`src/rtl/crc_hash_stage.sv`:
```
// crc_hash_stage: two-stage ready/valid pipelined hasher for a Bloom-filter
// bit array. Stage 1 registers the input string; HASHES_CNT CRC lanes hash
// it combinationally (each lane starts from its own initial value); stage 2
// registers the hashes together with the string that produced them.
//
// Ports:
//   clk_i, rst_n_i            clock, asynchronous active-low reset
//   data_i / valid_i / ready_o input string handshake (byte k = [k*BYTE_W +: BYTE_W])
//   hashes_o                  hash n = [n*HASH_W +: HASH_W]
//   data_o                    string that produced hashes_o
//   hashes_data_valid_o / hashes_data_ready_i  output handshake

// Bit-serial CRC over the whole string, unrolled into combinational logic.
// Bytes are consumed from index STR_SIZE-1 down to 0, each MSB first, which
// is simply the flat data word from its MSB to its LSB.
module crc_hash_lane #(
  parameter int          BYTE_W   = 8,
  parameter int          STR_SIZE = 6,
  parameter int          HASH_W   = 13,
  parameter logic [31:0] POLY     = 32'h1CF5,
  parameter logic [31:0] INIT     = 32'h0
) (
  input  logic [STR_SIZE*BYTE_W-1:0] i_data,
  output logic [HASH_W-1:0]          o_hash
);
  localparam logic [HASH_W-1:0] P  = POLY[HASH_W-1:0];
  localparam logic [HASH_W-1:0] C0 = INIT[HASH_W-1:0];

  logic [HASH_W-1:0] w_c;
  logic              w_fb;

  always_comb begin
    w_c  = C0;
    w_fb = 1'b0;
    for (int k = STR_SIZE - 1; k >= 0; k--) begin
      for (int b = BYTE_W - 1; b >= 0; b--) begin
        w_fb = w_c[HASH_W-1] ^ i_data[k*BYTE_W + b];
        w_c  = w_c << 1;
        if (w_fb) w_c = w_c ^ P;
      end
    end
  end

  assign o_hash = w_c;
endmodule

module crc_hash_stage #(
  parameter int          BYTE_W     = 8,
  parameter int          STR_SIZE   = 6,
  parameter int          HASHES_CNT = 12,
  parameter int          HASH_W     = 13,
  parameter logic [31:0] POLY       = 32'h1CF5,
  parameter logic [31:0] INIT_SEED  = 32'h0,
  parameter logic [31:0] INIT_STEP  = 32'h0A5
) (
  input  logic                         clk_i,
  input  logic                         rst_n_i,
  input  logic [STR_SIZE*BYTE_W-1:0]   data_i,
  input  logic                         valid_i,
  output logic                         ready_o,
  output logic [HASHES_CNT*HASH_W-1:0] hashes_o,
  output logic [STR_SIZE*BYTE_W-1:0]   data_o,
  output logic                         hashes_data_valid_o,
  input  logic                         hashes_data_ready_i
);
  localparam int DW = STR_SIZE * BYTE_W;

  if (HASH_W > 32 || HASH_W < 1 || HASHES_CNT > 16 || HASHES_CNT < 1) begin : g_bad_params
    $fatal(1, "crc_hash_stage: HASH_W must be 1..32 and HASHES_CNT 1..16");
  end

  logic                                 r_v1, r_v2;
  logic [DW-1:0]                        r_d1, r_d2;
  logic [HASHES_CNT-1:0][HASH_W-1:0]    r_h2;
  logic [HASHES_CNT-1:0][HASH_W-1:0]    w_hashes;
  logic                                 w_r1;

  // Each stage accepts when empty or when its contents leave this cycle,
  // so a full pipe with downstream ready still streams one string per clock.
  assign w_r1    = !r_v2 || hashes_data_ready_i;
  assign ready_o = !r_v1 || w_r1;

  for (genvar n = 0; n < HASHES_CNT; n++) begin : g_lane
    localparam logic [31:0] LANE_INIT = INIT_SEED ^ (32'(n) * INIT_STEP);
    crc_hash_lane #(
      .BYTE_W  (BYTE_W),
      .STR_SIZE(STR_SIZE),
      .HASH_W  (HASH_W),
      .POLY    (POLY),
      .INIT    (LANE_INIT)
    ) u_lane (
      .i_data(r_d1),
      .o_hash(w_hashes[n])
    );
  end

  always_ff @(posedge clk_i or negedge rst_n_i) begin
    if (!rst_n_i) begin
      r_v1 <= 1'b0;
      r_d1 <= '0;
    end else if (ready_o) begin
      r_v1 <= valid_i;
      if (valid_i) r_d1 <= data_i;
    end
  end

  always_ff @(posedge clk_i or negedge rst_n_i) begin
    if (!rst_n_i) begin
      r_v2 <= 1'b0;
      r_d2 <= '0;
      r_h2 <= '0;
    end else if (w_r1) begin
      r_v2 <= r_v1;
      if (r_v1) begin
        r_d2 <= r_d1;
        r_h2 <= w_hashes;
      end
    end
  end

  assign data_o              = r_d2;
  assign hashes_o            = r_h2;
  assign hashes_data_valid_o = r_v2;
endmodule

```
`config.mk`:
```
export PLATFORM = asap7
export DESIGN_NAME = crc_hash_stage
export DESIGN_NICKNAME = d
export VERILOG_FILES = /design/src/rtl/crc_hash_stage.sv
export SDC_FILE = /design/constraint.sdc
export NUM_CORES = 1
export LEC_CHECK = 0
export BUFFER_PORTS_ARGS = -buffer_cell BUFx2_ASAP7_75t_R
export CAP_MARGIN = 20
export CELL_PAD_IN_SITES_DETAIL_PLACEMENT = 1
export CELL_PAD_IN_SITES_GLOBAL_PLACEMENT = 1
export CORE_MARGIN = 0.75
export CORE_UTILIZATION = 48
export CORNER = WC
export DETAILED_ROUTE_END_ITERATION = 10
export GPL_TIMING_DRIVEN = 0
export PLACE_DENSITY_LB_ADDON = 0.1
export SYNTH_ARGS = -nofsm -noshare
export SYNTH_HDL_FRONTEND = slang
export SYNTH_HIERARCHICAL = 1
export SYNTH_MINIMUM_KEEP_SIZE = 0
export SYNTH_SLANG_ARGS = --single-unit
```
`constraint.sdc`:
```
# times in ps, capacitances in fF
create_clock -name clk_i -period 1680 [get_ports clk_i]
set_input_delay 0 -clock clk_i [delete_from_list [all_inputs] [get_ports clk_i]]
set_output_delay 0 -clock clk_i [all_outputs]
set_load 1 [all_outputs]
```
==> results of run 1 <==
[sequential cells by signal (all words and copies together) (netlist names)]
name / cells
data_o: 48
hashes_o: 156
hashes_data_valid_o: 1
r_d1: 48
r_v1: 1
[kinds of logic (layout without fill, tap and decap cells)]
family,after synthesis,count (layout)
AO/OA/AOI/OAI,254,254
buffers and inverters,350,1012
AND/OR/NAND/NOR,256,256
XOR/XNOR,3286,3286
other,1,254
flip-flops,254,254
[Yosys cell counts (8+ instances only)]
cell / count / share of area
NOR2x1: 48 / 0.0060
XNOR2x2: 2031 / 0.47
BUFx6f: 8 / 0.0017
OA21x2: 204 / 0.030
BUFx3: 35 / 0.0044
DFFASRHQNx1: 254 / 0.14
XOR2x2: 568 / 0.13
XOR2x1: 57 / 0.014
XNOR2x1: 630 / 0.16
AO21x1: 49 / 0.0061
BUFx2: 45 / 0.0047
OR3x1: 205 / 0.026
INVx1: 257 / 0.016
[area by class of cell]
type / instances / area [um^2] / area share
plain buffers: 92 / 7.98 / 0.0101
clock buffers: 25 / 6.66 / 0.00844
clock inverters: 8 / 1.47 / 0.00187
inverters: 258 / 12.1 / 0.0154
multi-input cells: 3796 / 585 / 0.741
flip-flops and latches: 254 / 96.3 / 0.122
well taps: 353 / 10.3 / 0.0130
tie cells: 254 / 11.1 / 0.0141
repair buffers: 629 / 58.4 / 0.0740
[stage by stage]
stage | cell area, um^2 | instances | util | hold WS (ps)
final | 789 | 5669 | 0.543 | 22.9
after floorplan | 712 | 4654 | - | -28.2
after global routing | 789 | 5669 | 0.543 | 11.4
after CTS | 789 | 5669 | 0.543 | 0.313
after detailed placement | 759 | 5334 | 0.522 | 8.54
after global placement | 741 | 5264 | 0.510 | 36.2
[repair_timing]
item | CTS | global route
hold endpoints to repair | 228 | 0
hold buffers | 302 | 0
setup buffers | 0 | 0
[final timing paths]
| path | startpoint | endpoint | slack (ps) | cells after the start |
|---|---|---|---|---|
| setup / recovery | r_d1[45] | hashes_o[38] | 78 | 26 |
| hold / removal | data_i[16] | r_d1[16] | 23 | 7 |
| setup reg to reg | r_d1[45] | hashes_o[38] | 78 | 26 |
| hold reg to reg | hashes_o[58] | hashes_o[58] | 105 | 2 |
| max in group asynchronous | rst_n_i | data_o[10] | 1352 | 9 |
| min in group asynchronous | rst_n_i | hashes_o[117] | 33 | 7 |
[routing by layer]
layer / global-route usage / vias to the layer above / part of all wire / wire, um
M2: 0.278 / 23300 / 0.40 / 6250
M7: 0 / - / 0 / 0
M6: 0 / 0 / 0 / 0
M5: 0.0161 / 0 / 0.020 / 314
M4: 0.0134 / 198 / 0.052 / 809
M3: 0.262 / 1366 / 0.53 / 8210
M1: - / 13900 / - / -
[worst min-delay path: stages]
cell,delay [ps]
BUFx2,23
BUFx2,26
BUFx2,26
BUFx2,26
BUFx2,27
AO21x1,30
BUFx2,27
==> results.ini, run 1 <==
[timing]
max_freq_mhz=624
fin_crit_ps=1602
fin_skew_ps=22.4
tightest_slew_ps=179
final-setup-viol-count=0
setup_slack_ps=78.5
rsz0062_at_grt=no
period_share=0.953
hold_viol=0
setup_tns_ps=0
max-slew-margin-rel=0.441
slew_violations=0

[yosys]
synth_xor_area_frac=0.767
synthSimpleGateAreaFrac=0.0321
synth_comb_area_leader=XOR/XNOR gates
ys_ff_latch=254
yosysWarnings=44
syn_avg_cell_area_um2=0.159
synth-compound-area-share=0.0362
netlist_instances=4401
synthArstFlopShare=1.00
synthFlopType=DFFASRHQNx1
synth_area_um2=700
synth_cell_types=20
ys_seq_area_frac=0.137
synth_fa_ha_area_frac=0

[clocking]
cts_buffer_depth=3
cts_tree=done
cts-root-buf=BUFx8
cts_buffers=19
cts_sinks=254
clk_latency_ps=146
htree_levels=1
cts.clk_slew.worst_paths_ps=23
postCtsResizedCells=0

[detailed_routing]
dr_total_vias=38800
final_antenna_net_count=0
dr.pass1.iters=5
drt-total-wl_mm=15.6
vias_per_cell=6.84
drtIter0Drc=524
drt_drc_violations_left=0
wl_per_cell_um=2.75

[run]
drv_cap=0

[run_status]
outcome=complete, no violations

[setup_path]
crit_path_start_kind=flop
endpoint_kind=flop
critical-path-slowest-cell=DFFASRHQNx1
worstSetupPathType=flop to flop
cp.arrival_ps=1703
crit_buf_inv=3
required_ps=1781
critical_path_peak_fanout=17
slowest_delay_ps=111
crit_family=XOR/XNOR gates

[die]
die_w_um=39.7
rows=141
core_mm2=0.00145
die_y_um=39.7
design.portCount=258
start_util=0.482
die_area_mm2=0.00158

[global_route]
grt_pass1_vias=36900
gr-total-overflow=0
grt_usage=0.118
grt_pass1_wl_mm=22.8
grt_max_degree=65

[finish]
final_common_cell=XNOR2x2
fillers=9217
final_nets=5356
area_delta_synth_final_pct=12.7
drive_gt1_frac=0.679
mostFrequentLayoutCells=XNOR2x2 (2031), XNOR2x1 (630), BUFx2 (604)
antenna_cells=0

[placed_design]
dp_slack_ps=94.0
port_buffers=257
dpl.hpwl_mm=12.4
gp_congestion=0.558

[worst_hold_path]
min_path_type=input pin to flop

Power of run 1 is not shown: default switching activity piles up to over one toggle a cycle in this logic, so the estimate is an artifact.
==> run 2: changes to the inputs <==
Settings changed: BUFFER_PORTS_ARGS -buffer_cell BUFx2_ASAP7_75t_R to -buffer_cell BUFx4_ASAP7_75t_R, REMOVE_ABC_BUFFERS from default to 1.
==> results.ini, run 2 (synthesis gave the netlist of run 1 again) <==
[run_status]
outcome=complete, no violations  ; unchanged

[detailed_routing]
drt_drc_violations_left=0  ; unchanged
wl_per_cell_um=2.52  ; was 2.75 um
vias_per_cell=6.78  ; was 6.84
dr_total_vias=37700  ; was 38800
final_antenna_net_count=0  ; unchanged
drtIter0Drc=396  ; was 524
drt-total-wl_mm=14.0  ; was 15.6 mm
dr.pass1.iters=4  ; was 5

[setup_path]
critical_path_peak_fanout=17  ; unchanged
worstSetupPathType=flop to flop  ; unchanged
crit_path_start_kind=flop  ; unchanged
crit_start=r_d1[44]  ; was r_d1[45]
endpoint_kind=flop  ; unchanged
cp.arrival_ps=1636  ; was 1703 ps
required_ps=1779  ; was 1781 ps
rr_startpoint=r_d1[44]  ; was r_d1[45]
regToRegSetupSlack_ps=142  ; was 78 ps

[die]
die_area_mm2=0.00158  ; unchanged
rows=141  ; unchanged
design.portCount=258  ; unchanged
die_w_um=39.7  ; unchanged
start_util=0.482  ; unchanged
core_mm2=0.00145  ; unchanged
die_y_um=39.7  ; unchanged

[placed_design]
placed_area_um2=767  ; was 759 um^2
port_buffers=257  ; unchanged
dpl.hpwl_mm=11.4  ; was 12.4 mm
gp_congestion=0.551  ; was 0.558

[timing]
fin_skew_ps=13.4  ; was 22.4 ps
slew_violations=0  ; unchanged
rsz0062_at_grt=no  ; unchanged
period_share=0.915  ; was 0.953
max_freq_mhz=650  ; was 624 MHz
max-slew-margin-rel=0.283  ; was 0.441
final-setup-viol-count=0  ; unchanged
tightest_slew_ps=229  ; was 179 ps
fin_crit_ps=1538  ; was 1602 ps
hold_viol=0  ; unchanged

[finish]
post-route-util=0.545  ; was 0.543
multi_input_area_um2=585  ; unchanged
final_cell_area_um2=792  ; was 789 um^2
area_delta_synth_final_pct=13.1  ; was 12.7%
drive_gt1_frac=0.672  ; was 0.679
antenna_cells=0  ; unchanged
regArea_um2=96.3  ; unchanged
final_common_cell=XNOR2x2  ; unchanged
mostFrequentLayoutCells=XNOR2x2 (2031), XNOR2x1 (630), XOR2x2 (568)  ; was XNOR2x2 (2031), XNOR2x1 (630), BUFx2 (604)
largest_reg_flops=156  ; unchanged
fillers=9067  ; was 9217
final_nets=5243  ; was 5356

[clocking]
cts_tree=done  ; unchanged
cts_buffer_depth=3  ; unchanged
cts_buffers=19  ; unchanged
htree_levels=1  ; unchanged
cts.clk_slew.worst_paths_ps=25  ; was 23 ps
postCtsSetupRepairBufs=0  ; unchanged
cts-root-buf=BUFx8  ; unchanged
clk_latency_ps=135  ; was 146 ps
cts_sinks=254  ; unchanged

[global_route]
grt_usage=0.107  ; was 0.118
grt_max_degree=76  ; was 65
gr-total-overflow=0  ; unchanged
grt_pass1_vias=36800  ; was 36900
grt_pass1_wl_mm=21.3  ; was 22.8 mm

[run]
drv_cap=0  ; unchanged

[worst_hold_path]
min_path_type=input pin to flop  ; unchanged
min_from=data_i[32]  ; was data_i[16]

run 2: cell types whose count changed in the layout (fill, tap and decap cells not counted), sizes merged:
cell     change
CKINVDC      -1
BUF        -115
INV          +2
run 2: cell type report:
class,instances,share of cell area
Timing Repair Buffer,608,0.0885
Tap cell,353,0.0130
Clock inverter,9,0.00158
Inverter,258,0.0153
Tie cell,254,0.0140
Clock buffer,23,0.00764
Sequential cell,254,0.122
Multi-Input combinational cell,3796,0.738
run 2: timing repair:
item / 4_1_cts / 5_1_grt
hold endpoints to repair: 243 / 0
endpoints found under the setup margin: 0 / 0
hold buffers: 235 / 0
run 2: final timing paths:
| kind | endpoint | cells past startpoint |
|---|---|---|
| setup / recovery | hashes_o[83] | 26 |
| hold / removal | r_d1[32] | 6 |
| setup reg to reg | hashes_o[83] | 26 |
| hold reg to reg | data_o[9] | 2 |
| max in group asynchronous | hashes_o[4] | 9 |
| min in group asynchronous | hashes_o[106] | 8 |
run 2: layer usage:
metal,track usage,up-vias,wire length [um]
M2,0.259,22700,5830
M1,-,13600,-
M7,0,-,0
M5,0.00969,0,201
M3,0.236,1142,7360
M6,0,0,0
M4,0.0109,177,614
run 2: critical path: stages, from the launching register on:
cell         delay, ps
DFFASRHQNx1        111
INVx3               63
BUFx16f             58
BUFx12f             41
XNOR2x2             61
XNOR2x2             44
XNOR2x1             35
XNOR2x1             47
XOR2x2              78
XOR2x1              59
XNOR2x2             69
XNOR2x1             47
XNOR2x1             60
XOR2x1              58
XNOR2x2             74
XNOR2x1             49
XOR2x1              50
XOR2x2              62
XNOR2x2             58
XNOR2x1             39
XNOR2x1             46
XNOR2x2             67
XNOR2x1             44
XNOR2x2             59
XNOR2x1             36
OR3x1               27
OA21x2              31
run 2: through the flow:
stage | TNS (ps) | setup WS, ps | hold slack (ps) | instances
floorplan | -43602 | -214 | -28.2 | 4562
global placement | -250296 | -1163 | 46.6 | 5172
detailed placement | 0 | 155 | 8.82 | 5288
CTS | 0 | 140 | 0.0216 | 5555
global route | 0 | 94.8 | 1.29 | 5555
finish | 0 | 142 | 14.8 | 5555
Power of run 2 is left out for the same reason.
